`src/rtl/gan_frame_collector_if.sv`:
```
// Frame capture and beat-stream bus between the GAN core, the collector and the sink.
// master: the surrounding system (drives the frame, accepts beats).
// slave : the collector.
interface gan_frame_collector_if #(
    parameter int WIDTH = 32
);
    logic             in_valid;
    logic             in_ready;
    logic [WIDTH-1:0] pixel_1x1;
    logic [WIDTH-1:0] pixel_1x2;
    logic [WIDTH-1:0] pixel_1x3;
    logic [WIDTH-1:0] pixel_2x1;
    logic [WIDTH-1:0] pixel_2x2;
    logic [WIDTH-1:0] pixel_2x3;
    logic [WIDTH-1:0] pixel_3x1;
    logic [WIDTH-1:0] pixel_3x2;
    logic [WIDTH-1:0] pixel_3x3;
    logic [WIDTH-1:0] out_discriminator;
    logic             out_valid;
    logic             out_ready;
    logic [WIDTH-1:0] out_data;
    logic [3:0]       out_index;
    logic             out_last;

    modport master (
        output in_valid, pixel_1x1, pixel_1x2, pixel_1x3, pixel_2x1, pixel_2x2,
               pixel_2x3, pixel_3x1, pixel_3x2, pixel_3x3, out_discriminator, out_ready,
        input  in_ready, out_valid, out_data, out_index, out_last
    );

    modport slave (
        input  in_valid, pixel_1x1, pixel_1x2, pixel_1x3, pixel_2x1, pixel_2x2,
               pixel_2x3, pixel_3x1, pixel_3x2, pixel_3x3, out_discriminator, out_ready,
        output in_ready, out_valid, out_data, out_index, out_last
    );
endinterface

```
`src/rtl/gan_frame_collector.sv`:
```
// gan_frame_collector: captures one 3x3 Q8.24 frame plus discriminator score,
// streams the ten words out one per beat, and keeps a binarised pattern,
// circle/cross classification and real/fake decision for the captured frame.
// Optional macro GAN_COLLECT_CLAMP_EN clamps streamed pixel beats to [0, 1.0];
// the score beat and the classification results always use raw values.
//
// state  | meaning
// IDLE   | in_ready high, waiting for a frame
// STREAM | presenting beat beat_q (0-8 pixels, 9 score)
module gan_frame_collector #(
    parameter int               WIDTH       = 32,
    parameter logic [WIDTH-1:0] PIX_THRESH  = 32'h00800000,
    parameter logic [WIDTH-1:0] DISC_THRESH = 32'h00800000
) (
    input  logic                 clk_i,
    input  logic                 rst_i,
    gan_frame_collector_if.slave bus,
    output logic [8:0]           pattern_o,
    output logic [1:0]           shape_o,
    output logic                 is_real_o,
    output logic [15:0]          frame_count_o
);
    typedef enum logic {IDLE, STREAM} state_t;

    localparam logic [8:0] CIRCLE_PAT = 9'b111101111;
    localparam logic [8:0] CROSS_PAT  = 9'b101010101;

    state_t           state_q;
    logic [3:0]       beat_q;
    logic             in_ready_q;
    logic             out_valid_q;
    logic             out_last_q;
    logic [8:0]       pattern_q;
    logic [1:0]       shape_q;
    logic             is_real_q;
    logic [15:0]      frame_count_q;
    // words_q[0] is always the beat on out_data; accepted beats shift down
    logic [WIDTH-1:0] words_q [10];

    logic [WIDTH-1:0] pix_raw [9];
    logic [WIDTH-1:0] words_d [10];
    logic [8:0]       pattern_d;
    logic [1:0]       shape_d;
    logic             is_real_d;

`ifdef GAN_COLLECT_CLAMP_EN
    localparam logic [WIDTH-1:0] ONE_Q = {{(WIDTH-25){1'b0}}, 1'b1, 24'b0};

    function automatic logic [WIDTH-1:0] clamp_unit(input logic [WIDTH-1:0] x);
        if ($signed(x) < 0)
            return '0;
        else if ($signed(x) > $signed(ONE_Q))
            return ONE_Q;
        else
            return x;
    endfunction
`endif

    // Gather raw pixels in row-major beat order
    always_comb begin
        pix_raw[0] = bus.pixel_1x1;
        pix_raw[1] = bus.pixel_1x2;
        pix_raw[2] = bus.pixel_1x3;
        pix_raw[3] = bus.pixel_2x1;
        pix_raw[4] = bus.pixel_2x2;
        pix_raw[5] = bus.pixel_2x3;
        pix_raw[6] = bus.pixel_3x1;
        pix_raw[7] = bus.pixel_3x2;
        pix_raw[8] = bus.pixel_3x3;
    end

    // Classification and stream words computed from the raw inputs at capture
    always_comb begin
        pattern_d = '0;
        for (int i = 0; i < 9; i++) begin
            pattern_d[i] = ($signed(pix_raw[i]) >= $signed(PIX_THRESH));
`ifdef GAN_COLLECT_CLAMP_EN
            words_d[i] = clamp_unit(pix_raw[i]);
`else
            words_d[i] = pix_raw[i];
`endif
        end
        words_d[9] = bus.out_discriminator;
        is_real_d  = ($signed(bus.out_discriminator) >= $signed(DISC_THRESH));
        case (pattern_d)
            CIRCLE_PAT: shape_d = 2'b01;
            CROSS_PAT:  shape_d = 2'b10;
            default:    shape_d = 2'b00;
        endcase
    end

    // Collector FSM with registered handshake and result outputs
    always_ff @(posedge clk_i) begin
        if (rst_i) begin
            state_q       <= IDLE;
            beat_q        <= '0;
            in_ready_q    <= 1'b1;
            out_valid_q   <= 1'b0;
            out_last_q    <= 1'b0;
            pattern_q     <= '0;
            shape_q       <= '0;
            is_real_q     <= 1'b0;
            frame_count_q <= '0;
            for (int i = 0; i < 10; i++) words_q[i] <= '0;
        end else begin
            case (state_q)
                IDLE: begin
                    if (bus.in_valid) begin
                        for (int i = 0; i < 10; i++) words_q[i] <= words_d[i];
                        pattern_q   <= pattern_d;
                        shape_q     <= shape_d;
                        is_real_q   <= is_real_d;
                        beat_q      <= '0;
                        in_ready_q  <= 1'b0;
                        out_valid_q <= 1'b1;
                        out_last_q  <= 1'b0;
                        state_q     <= STREAM;
                    end
                end
                STREAM: begin
                    if (bus.out_ready) begin
                        if (beat_q == 4'd9) begin
                            in_ready_q    <= 1'b1;
                            out_valid_q   <= 1'b0;
                            out_last_q    <= 1'b0;
                            frame_count_q <= frame_count_q + 16'd1;
                            state_q       <= IDLE;
                        end else begin
                            for (int i = 0; i < 9; i++) words_q[i] <= words_q[i+1];
                            beat_q     <= beat_q + 4'd1;
                            out_last_q <= (beat_q == 4'd8);
                        end
                    end
                end
                default: state_q <= IDLE;
            endcase
        end
    end

    assign bus.in_ready   = in_ready_q;
    assign bus.out_valid  = out_valid_q;
    assign bus.out_data   = words_q[0];
    assign bus.out_index  = beat_q;
    assign bus.out_last   = out_last_q;
    assign pattern_o      = pattern_q;
    assign shape_o        = shape_q;
    assign is_real_o      = is_real_q;
    assign frame_count_o  = frame_count_q;
endmodule
```
`src/flat_wrapper.sv`:
```
// flat-port wrapper written by rule: the top's interface ports become plain ports
module gan_frame_collector_flat 
#(
    parameter int               WIDTH       = 32,
    parameter logic [WIDTH-1:0] PIX_THRESH  = 32'h00800000,
    parameter logic [WIDTH-1:0] DISC_THRESH = 32'h00800000
)
  (clk_i, rst_i, pattern_o, shape_o, is_real_o, frame_count_o, bus_in_valid, bus_pixel_1x1, bus_pixel_1x2, bus_pixel_1x3, bus_pixel_2x1, bus_pixel_2x2, bus_pixel_2x3, bus_pixel_3x1, bus_pixel_3x2, bus_pixel_3x3, bus_out_discriminator, bus_out_ready, bus_in_ready, bus_out_valid, bus_out_data, bus_out_index, bus_out_last);
  gan_frame_collector_if #(.WIDTH(WIDTH)) bus_i ();
  input  logic clk_i;
  input  logic rst_i;
  output logic [8:0] pattern_o;
  output logic [1:0] shape_o;
  output logic is_real_o;
  output logic [15:0] frame_count_o;
  input wire logic [$bits(bus_i.in_valid)-1:0] bus_in_valid;
  input wire logic [$bits(bus_i.pixel_1x1)-1:0] bus_pixel_1x1;
  input wire logic [$bits(bus_i.pixel_1x2)-1:0] bus_pixel_1x2;
  input wire logic [$bits(bus_i.pixel_1x3)-1:0] bus_pixel_1x3;
  input wire logic [$bits(bus_i.pixel_2x1)-1:0] bus_pixel_2x1;
  input wire logic [$bits(bus_i.pixel_2x2)-1:0] bus_pixel_2x2;
  input wire logic [$bits(bus_i.pixel_2x3)-1:0] bus_pixel_2x3;
  input wire logic [$bits(bus_i.pixel_3x1)-1:0] bus_pixel_3x1;
  input wire logic [$bits(bus_i.pixel_3x2)-1:0] bus_pixel_3x2;
  input wire logic [$bits(bus_i.pixel_3x3)-1:0] bus_pixel_3x3;
  input wire logic [$bits(bus_i.out_discriminator)-1:0] bus_out_discriminator;
  input wire logic [$bits(bus_i.out_ready)-1:0] bus_out_ready;
  output wire logic [$bits(bus_i.in_ready)-1:0] bus_in_ready;
  output wire logic [$bits(bus_i.out_valid)-1:0] bus_out_valid;
  output wire logic [$bits(bus_i.out_data)-1:0] bus_out_data;
  output wire logic [$bits(bus_i.out_index)-1:0] bus_out_index;
  output wire logic [$bits(bus_i.out_last)-1:0] bus_out_last;
  assign bus_i.in_valid = bus_in_valid;
  assign bus_i.pixel_1x1 = bus_pixel_1x1;
  assign bus_i.pixel_1x2 = bus_pixel_1x2;
  assign bus_i.pixel_1x3 = bus_pixel_1x3;
  assign bus_i.pixel_2x1 = bus_pixel_2x1;
  assign bus_i.pixel_2x2 = bus_pixel_2x2;
  assign bus_i.pixel_2x3 = bus_pixel_2x3;
  assign bus_i.pixel_3x1 = bus_pixel_3x1;
  assign bus_i.pixel_3x2 = bus_pixel_3x2;
  assign bus_i.pixel_3x3 = bus_pixel_3x3;
  assign bus_i.out_discriminator = bus_out_discriminator;
  assign bus_i.out_ready = bus_out_ready;
  assign bus_in_ready = bus_i.in_ready;
  assign bus_out_valid = bus_i.out_valid;
  assign bus_out_data = bus_i.out_data;
  assign bus_out_index = bus_i.out_index;
  assign bus_out_last = bus_i.out_last;
  gan_frame_collector #(.WIDTH(WIDTH), .PIX_THRESH(PIX_THRESH), .DISC_THRESH(DISC_THRESH)) u_core (.clk_i(clk_i), .rst_i(rst_i), .bus(bus_i), .pattern_o(pattern_o), .shape_o(shape_o), .is_real_o(is_real_o), .frame_count_o(frame_count_o));
endmodule
```
`config.mk`:
```
export PLATFORM = asap7
export DESIGN_NAME = gan_frame_collector_flat
export DESIGN_NICKNAME = d
export VERILOG_FILES = /design/src/rtl/gan_frame_collector_if.sv /design/src/rtl/gan_frame_collector.sv /design/src/flat_wrapper.sv
export SDC_FILE = /design/constraint.sdc
export NUM_CORES = 1
export LEC_CHECK = 0
export BUFFER_PORTS_ARGS = -buffer_cell BUFx2_ASAP7_75t_R
export CORE_MARGIN = 1
export CORE_UTILIZATION = 37
export CORNER = TC
export DETAILED_ROUTE_END_ITERATION = 12
export PLACE_DENSITY = 0.69
export SETUP_SLACK_MARGIN = 40.0
export SYNTH_ARGS = -nofsm -noshare
export SYNTH_HDL_FRONTEND = slang
export SYNTH_SLANG_ARGS = --single-unit
```
`constraint.sdc`:
```
# times in ps, capacitances in fF
create_clock -name clk_i -period 351 [get_ports clk_i]
set_clock_uncertainty 20 [all_clocks]
set_input_delay 0 -clock clk_i [delete_from_list [all_inputs] [get_ports clk_i]]
set_output_delay 0 -clock clk_i [all_outputs]
set_load 5 [all_outputs]
```
==> metrics.cfg, run 1 <==
[power]
seqPwrFrac_pct=47.1
p_per_area_nw_per_um2=9410
pwr-share-comb_pct=18.7
netSwitchingFraction_pct=24.1
power.leakage_nw=276
vdd_drop_max_uv=4010
power.internal_mw=2.14
p_sw_mw=0.679
p_clk_share_pct=34.2

[yosys]
synth_cells=1346
synthArstFlopShare_pct=0
synth.avg_cell_area_um2=0.150
ys.warnings.count=2
synth.cell_area_um2=202
synthDistinctLibCells=29
synthesis.nets=1670
yosysSeqAreaShare_pct=51.4
synth_flop_cell=DFFHQNx1
yosys-top-cells-count=INVx1 (368), DFFHQNx1 (356), AO222x2 (288), BUFx2 (110), OR2x2 (37)
synth-seq-cells=356
yosysTopAreaCellShare_pct=51.4
yosysMostFrequentCell=INVx1
post-synth-top-area-cell=DFFHQNx1
synth_area_leaders=DFFHQNx1 (51%), AO222x2 (25%), INVx1 (8.0%)

[placement]
place_inst=1793
place_congestion=0.586
dp_slack_ps=28.3
place_area_um2=227
dp_hpwl_mm=3.84
port-buffer-count=390

[hold_path]
hold_depth=4
min_path_type=primary input to flop
min-delay-start=bus_pixel_1x3[12]
holdPathEnd=u_core.words_q[0][76]

[setup_path]
r2r-end=u_core.words_q[0][69]
crit_path_start=u_core.state_q
reg2reg_slack_ps=-19
cp_top_family=compound AO/OA/AOI/OAI gates
r2r_cells=4
critPathMaxStageDelay_ps=80
crit_fanout=123
critical_path_arrival_ps=430
worstSetupEndpointType=flop
worstPathBufferInverterCount=1
r2r-start=u_core.state_q
critical_path_required_ps=411
startpoint_type=flop
slowest_stage=AO222x2
critical_path_class=flop to flop
crit_chain=AND2x2, AND2x2, BUFx12f, AO222x2
crit_top_cell=AND2x2

[drt]
drc=0
vias=19400
drt-initial-drc-count=544
firstDrtPassIters=7
viasPerCell=7.27
routed_wl_mm=6.39
drt-wirelength-per-cell_um=2.40
ant_nets=0

[clock_network]
clock-sinks=356
clk_latency_ps=94
cts_root_buf=BUFx8
htreeDepth=1
clockBufferDepth=3
cts_buffers=20
cts_tree=built
path_clk_slew_ps=20

[status]
violations=hold timing, setup timing
status=complete, but fails checks

[timing]
hold_viol_final=275
holdWs_ps=-51.9
fin_setup_tns_ps=-445
finalSetupViolations=41
max_freq_ghz=2.70
post-route-period-util_pct=105
max_slew.worst_pin.slew_ps=291
slew_headroom_pct=9.16
rsz0062_at_grt=yes
setup_slack_ps=-18.8
period_needed_ps=370
drv_slew=0

[floorplan]
core-area_um2=542
dieArea_um2=643
fp.dieH_um=25.4
row_count=86
ioPinCount=391
die_w_um=25.4
start_util_pct=37.3

[layout]
area_growth_pct=48.5
final_cell_area_um2=300
antennaDiodeCount=0
layout-drive-gt1-share_pct=67.4
utilization_pct=55.4
layout.nets=2806
layout.cells.non_filler=2667

[job]
timing.max_cap.violations=0

[grt]
grt_use_total_pct=9.61
overflow=0
grt_max_degree=124
grt_pass1_vias=15000
grt_first_pass_wirelength_mm=7.99

==> power groups by stage <==
stage	logic (mW)	clock network (mW)	registers, mW
2_1_floorplan	0.246	0	1.37
3_3_place_gp	0.338	0	1.37
3_5_place_dp	0.341	0	1.37
4_1_cts	0.415	0.969	1.33
5_1_grt	0.545	1.00	1.33
6_report	0.527	0.966	1.33
==> worst max path at each step <==
stage | end | cells after the start
after floorplan | u_core.frame_count_o[12] | 7
after global placement | u_core.words_q[0][6] | 6
after detailed placement | u_core.words_q[0][64] | 6
after CTS | u_core.words_q[0][153] | 8
after global routing | u_core.words_q[1][13] | 7
final | u_core.words_q[0][69] | 4
==> state kept, by name, indices dropped and copies added, names as in the netlist <==
name and flops:
u_core.state_q 1, u_core.bus.in_ready 1, u_core.shape_o 2, u_core.pattern_o 9, u_core.bus.out_valid 1, u_core.frame_count_o 16, u_core.bus.out_index 4, u_core.bus.out_last 1
u_core.is_real_o 1, u_core.words_q 320
==> layout by cell type (no fill, tap or decap), types with 9 or more instances in the layout <==
| master | n |
|---|---|
| DFFHQNx1 | 356 |
| BUFx2 | 1210 |
| OR5x1 | 9 |
| OR4x1 | 21 |
| OAI21x1 | 14 |
| OR2x2 | 37 |
| INVx1 | 368 |
| BUFx3 | 26 |
| OA211x2 | 36 |
| AND2x2 | 12 |
| AO222x2 | 288 |
| BUFx16f | 21 |
==> metal layers <==
metal | GRT usage, % | routed length [um]
M2 | 23.9 | 2240
M3 | 17.0 | 3020
M4 | 3.35 | 852
M5 | 3.07 | 276
M6 | 0 | 0
M7 | 0 | 2
==> what timing repair did <==
item                       4_1_cts  5_1_grt
cloned                           0        4
setup buffers                    6       12
setup endpoints to repair      244      247
pin swaps                        1       31
hold buffers                   369      448
hold endpoints to repair       345      341
resized for setup               13       27
==> cell families after synthesis <==
family	Yosys count	share of synthesized area [%]
AOI/OAI and AO/OA	363	29.3
xor gates and xnor gates	7	0.570
buffers and inverters	512	13.6
DFF	356	51.4
and+or+nand+nor	108	5.05
==> worst min-delay path, delay by kind of cell <==
family / cells / cell delay (ps)
compound gates: 1 / 28
buf+inv: 3 / 49
==> metrics by stage <==
| stage | power, mW | hold WS (ps) |
|---|---|---|
| floorplan | 1.62 | -9.34 |
| global placement | 1.71 | 6.59 |
| detailed placement | 1.71 | 6.21 |
| CTS | 2.72 | -84.1 |
| global route | 2.88 | -55.5 |
| finish | 2.82 | -51.9 |
==> layout make-up <==
cell class                      count  area (um2)
Sequential cell                   356         104
Clock inverter                      1       0.117
Tap cell                          172        5.02
Timing Repair Buffer             1256        95.0
Multi-Input combinational cell    478        70.8
Clock buffer                       34        9.00
Inverter                          370        16.2
Fill cell                        2230         242
Note: power is estimated with default switching activity, not from simulation.
==> run 2, diff against run 1 <==
--- a/config.mk
+++ b/config.mk
@@ -6,6 +6,7 @@
 export NUM_CORES = 1
 export LEC_CHECK = 0
 export BUFFER_PORTS_ARGS = -buffer_cell BUFx2_ASAP7_75t_R
+export CORE_ASPECT_RATIO = 0.75
 export CORE_MARGIN = 1
 export CORE_UTILIZATION = 37
 export CORNER = TC
==> metrics.cfg, run 2 (synthesis results as in run 1) <==
[clock_network]
clk_latency_ps=89
clockBufferDepth=3
cts_root_buf=BUFx8
path_clk_slew_ps=21
cts_buffers=19
clock-sinks=356
cts_tree=built
htreeDepth=1

[placement]
dp_hpwl_mm=3.88
place_congestion=0.560
port-buffer-count=390

[floorplan]
start_util_pct=37.5
die_w_um=29.0
ioPinCount=391
dieArea_um2=644
fp.dieH_um=22.2
core-area_um2=538
row_count=74

[layout]
area_growth_pct=49.7
fill_cells=2270
final_common_cell=BUFx2
most-common-layout-cells=BUFx2 (1218), INVx1 (368), DFFHQNx1 (356)
multi_input_area_um2=71.2
layout-drive-gt1-share_pct=67.6
seq_area_um2=104
largest_register_ffs=320
antennaDiodeCount=0
largest_register=u_core.words_q
utilization_pct=56.2
layout.nets=2827

[status]
status=complete, but fails checks
violations=hold timing

[drt]
routed_wl_mm=6.41
route.m3.wl_mm=2.92
ant_nets=0
m2Wirelength_mm=2.41
vias=19300
drc=0
firstDrtPassIters=4
drt-initial-drc-count=574
wl_m4_um=784
drt-wirelength-per-cell_um=2.37
viasPerCell=7.14

[setup_path]
slowest_stage=DFFHQNx1
critical_path_required_ps=408
r2r-end=u_core.words_q[0][142]
crit_top_cell=BUFx6f
crit_chain=INVx2, AND3x4, AOI21x1, NOR2x2, BUFx3, BUFx6f, BUFx6f, AO222x2
worstSetupEndpointType=flop
startpoint_type=flop
crit_path_end=u_core.words_q[0][142]
crit_fanout=23
critPathMaxStageDelay_ps=59
r2r_cells=8
critical_path_class=flop to flop
crit_cells=8
critical_path_arrival_ps=367
reg2reg_slack_ps=41
worstPathBufferInverterCount=4
crit_path_start=u_core.bus.out_index[3]
r2r-start=u_core.bus.out_index[3]
cp_top_family=buffers and inverters

[power]
vdd_drop_max_uv=6580
p_per_area_nw_per_um2=8960
power.leakage_nw=281

[timing]
period_needed_ps=310
post-route-period-util_pct=88.3
hold_viol_final=272
slew_headroom_pct=57.9
finalSetupViolations=0
fin_setup_tns_ps=0
drv_slew=0
rsz0062_at_grt=yes
holdWs_ps=-49.2
max_slew.worst_pin.slew_ps=135
max_freq_ghz=3.23

[grt]
grt_first_pass_wirelength_mm=8.07
grt_use_total_pct=9.69
grt_pass1_vias=14900
grt_max_degree=110
overflow=0

[hold_path]
min_path_type=primary input to flop

[job]
timing.max_cap.violations=0

run 2: cell count changes in the layout (fill, tap and decap cells not counted), sizes merged:
cell  change
BUF      +14
INV       +4
AND2      +2
run 2: timing repair:
action	CTS	global route
gates cloned	2	10
hold endpoints to repair	347	343
setup buffers	6	12
resized for setup	7	21
hold buffers	372	453
pin swaps	58	22
endpoints found under the setup margin	230	278
run 2: area by class of cell:
class | instances | area share [%]
inverters | 370 | 5.36
clock buffers | 28 | 2.34
repair buffers | 1276 | 32.5
flip-flops and latches | 356 | 34.3
well taps | 186 | 1.79
clock inverters | 5 | 0.140
multi-input cells | 480 | 23.5
run 2: worst min-delay path, delay by kind of cell:
family	cells	cell delay, ps
AOI/OAI and AO/OA	1	24
buffers and inverters	3	51
run 2: metal layers:
metal	track usage (%)	share of wire (%)	vias to the layer above
M7	0	0	-
M2	25.0	38	10200
M4	3.44	12	253
M5	3.48	4.6	0
M6	0	0	0
M1	-	-	7222
M3	16.2	46	1605
run 2: stage by stage:
step	std cells	power, mW	hold slack [ps]	setup slack (ps)	instance area (um2)
detailed placement	1813	1.72	6.12	30.2	229
global route	2701	2.77	-52.4	32.7	302
global placement	1813	1.71	5.59	34.3	229
finish	2701	2.71	-49.2	41.1	302
CTS	2226	2.59	-81.8	33.2	265
floorplan	1346	1.62	-9.34	55.1	202
run 2: worst min-delay path by stage:
stage                     cells after the start                       end              start  slack [ps]
final                                         4    u_core.words_q[0][229]   bus_pixel_3x2[5]         -49
after global routing                          4    u_core.words_q[0][233]   bus_pixel_3x2[9]         -52
after CTS                                     2    u_core.words_q[0][118]  bus_pixel_2x1[22]         -82
after detailed placement                      2  u_core.frame_count_o[15]              rst_i           6
after global placement                        2  u_core.frame_count_o[15]              rst_i           6
after floorplan                               1            u_core.state_q       bus_in_valid          -9
run 2: power by group:
part           leakage (nW)  switching, mW  internal [mW]  total [mW]
combinational           190          0.232          0.304       0.536
sequential             79.7         0.0225           1.31        1.33
clock                  11.3          0.419          0.426       0.845
total                   281          0.673           2.04        2.71
==> run 3, diff against run 2 <==
--- a/config.mk
+++ b/config.mk
@@ -6,7 +6,7 @@
 export NUM_CORES = 1
 export LEC_CHECK = 0
 export BUFFER_PORTS_ARGS = -buffer_cell BUFx2_ASAP7_75t_R
-export CORE_ASPECT_RATIO = 0.75
+export CORE_ASPECT_RATIO = 1.5
 export CORE_MARGIN = 1
 export CORE_UTILIZATION = 37
 export CORNER = TC
--- a/constraint.sdc
+++ b/constraint.sdc
@@ -3,4 +3,4 @@
 set_clock_uncertainty 20 [all_clocks]
 set_input_delay 0 -clock clk_i [delete_from_list [all_inputs] [get_ports clk_i]]
 set_output_delay 0 -clock clk_i [all_outputs]
-set_load 5 [all_outputs]
+set_load 0.5 [all_outputs]
==> metrics.cfg, run 3 (synthesis results as in run 1) <==
[status]
status=complete, but fails checks
violations=hold timing

[power]
seqPwrFrac_pct=49.9
netSwitchingFraction_pct=24.6
p_sw_mw=0.654
vdd_drop_max_uv=4200
p_per_area_nw_per_um2=8810
power.internal_mw=2.01
p_clk_share_pct=30.9
power.leakage_nw=278
pwr-share-comb_pct=19.1

[floorplan]
ioPinCount=391
start_util_pct=37.5
core-area_um2=539
die_w_um=21.1
row_count=105
dieArea_um2=645
fp.dieH_um=30.6

[layout]
final_common_cell=BUFx2
area_growth_pct=49.6
most-common-layout-cells=BUFx2 (1222), INVx1 (368), DFFHQNx1 (355)
final_cell_area_um2=302
utilization_pct=56.1
antennaDiodeCount=0
layout.nets=2823
fill_cells=2070
largest_register=u_core.words_q
largest_register_ffs=320
layout-drive-gt1-share_pct=67.6

[clock_network]
clockBufferDepth=3
htreeDepth=1
clock-sinks=356
clk_latency_ps=91
path_clk_slew_ps=20
cts_buffers=19
cts_root_buf=BUFx8
cts_tree=built

[grt]
grt_first_pass_wirelength_mm=7.75
grt_pass1_vias=15000
grt_max_degree=97
overflow=0
grt_use_total_pct=9.28

[job]
timing.max_cap.violations=0

[drt]
route.m3.wl_mm=3.09
ant_nets=0
drt-initial-drc-count=554
routed_wl_mm=6.30
viasPerCell=7.06
vias=19200
drc=0
firstDrtPassIters=5
wl_m4_um=825
m2Wirelength_mm=2.14
drt-wirelength-per-cell_um=2.31

[placement]
port-buffer-count=390
place_area_um2=229
dp_slack_ps=23.6
place_congestion=0.560
dp_hpwl_mm=3.68

[hold_path]
min_path_type=primary input to flop

[setup_path]
crit_fanout=48
worstSetupEndpointType=flop
critical_path_required_ps=409
critical_path_arrival_ps=380
startpoint_type=flop
critical_path_class=flop to flop

[timing]
holdWs_ps=-50.6
finalSetupViolations=0
drv_slew=0
hold_viol_final=285
slew_headroom_pct=54.0
max_freq_ghz=3.12
period_needed_ps=321
max_slew.worst_pin.slew_ps=147
rsz0062_at_grt=yes
setup_slack_ps=30.0
post-route-period-util_pct=91.5
fin_setup_tns_ps=0

-- run 3: worst max-delay path: stages (launching register included) --
cell	delay [ps]
DFFHQNx1	64
INVx2	14
AND3x2	22
AOI21x1	28
NOR2x2	29
BUFx6f	28
BUFx16f	22
AO222x2	57
-- run 3: power by group through the flow --
| stage | clock network [mW] | logic (mW) | registers (mW) |
|---|---|---|---|
| 2_1_floorplan | 0 | 0.228 | 1.37 |
| 3_3_place_gp | 0 | 0.318 | 1.37 |
| 3_5_place_dp | 0 | 0.322 | 1.37 |
| 4_1_cts | 0.824 | 0.398 | 1.33 |
| 5_1_grt | 0.858 | 0.528 | 1.33 |
| 6_report | 0.823 | 0.510 | 1.33 |
-- run 3: repair_timing --
| item | 4_1_cts | 5_1_grt |
|---|---|---|
| setup endpoints to repair | 261 | 260 |
| pin swaps | 0 | 46 |
| hold buffers | 374 | 456 |
| setup buffers | 4 | 15 |
| cloned | 0 | 9 |
| gates resized for setup | 13 | 19 |
| hold endpoints to repair | 347 | 340 |
-- run 3: worst paths after layout --
| check | start | endpoint | slack, ps | depth (start not counted) |
|---|---|---|---|---|
| setup reg to reg | u_core.bus.out_index[3] | u_core.words_q[0][133] | 30 | 7 |
| hold / removal | bus_pixel_1x3[10] | u_core.words_q[0][74] | -51 | 4 |
| hold reg to reg | u_core.pattern_o[3] | u_core.pattern_o[3] | 33 | 1 |
| setup / recovery | u_core.bus.out_index[3] | u_core.words_q[0][133] | 30 | 7 |
-- run 3: per-stage QoR --
stage          total power [mW]  cells  hold slack, ps
2_1_floorplan              1.60   1346           -9.34
3_3_place_gp               1.69   1830            5.71
3_5_place_dp               1.69   1830            5.88
4_1_cts                    2.55   2241           -82.0
5_1_grt                    2.72   2721           -55.5
6_report                   2.66   2721           -50.6
-- run 3: layout make-up --
| class | count | area, um2 | share of cell area [%] |
|---|---|---|---|
| Clock buffer | 27 | 6.68 | 2.21 |
| Sequential cell | 356 | 104 | 34.4 |
| Clock inverter | 6 | 0.802 | 0.265 |
| Tap cell | 210 | 6.12 | 2.03 |
| Timing Repair Buffer | 1273 | 97.6 | 32.3 |
| Multi-Input combinational cell | 479 | 70.8 | 23.4 |
| Inverter | 370 | 16.2 | 5.37 |
-- run 3: layer usage --
metal	track usage, %	vias to the layer above	part of all wire [%]
M5	2.62	2	3.8
M3	18.1	1648	49
M7	0	-	0
M1	-	7212	-
M6	0	0	0
M2	21.7	10200	34
M4	3.10	204	13
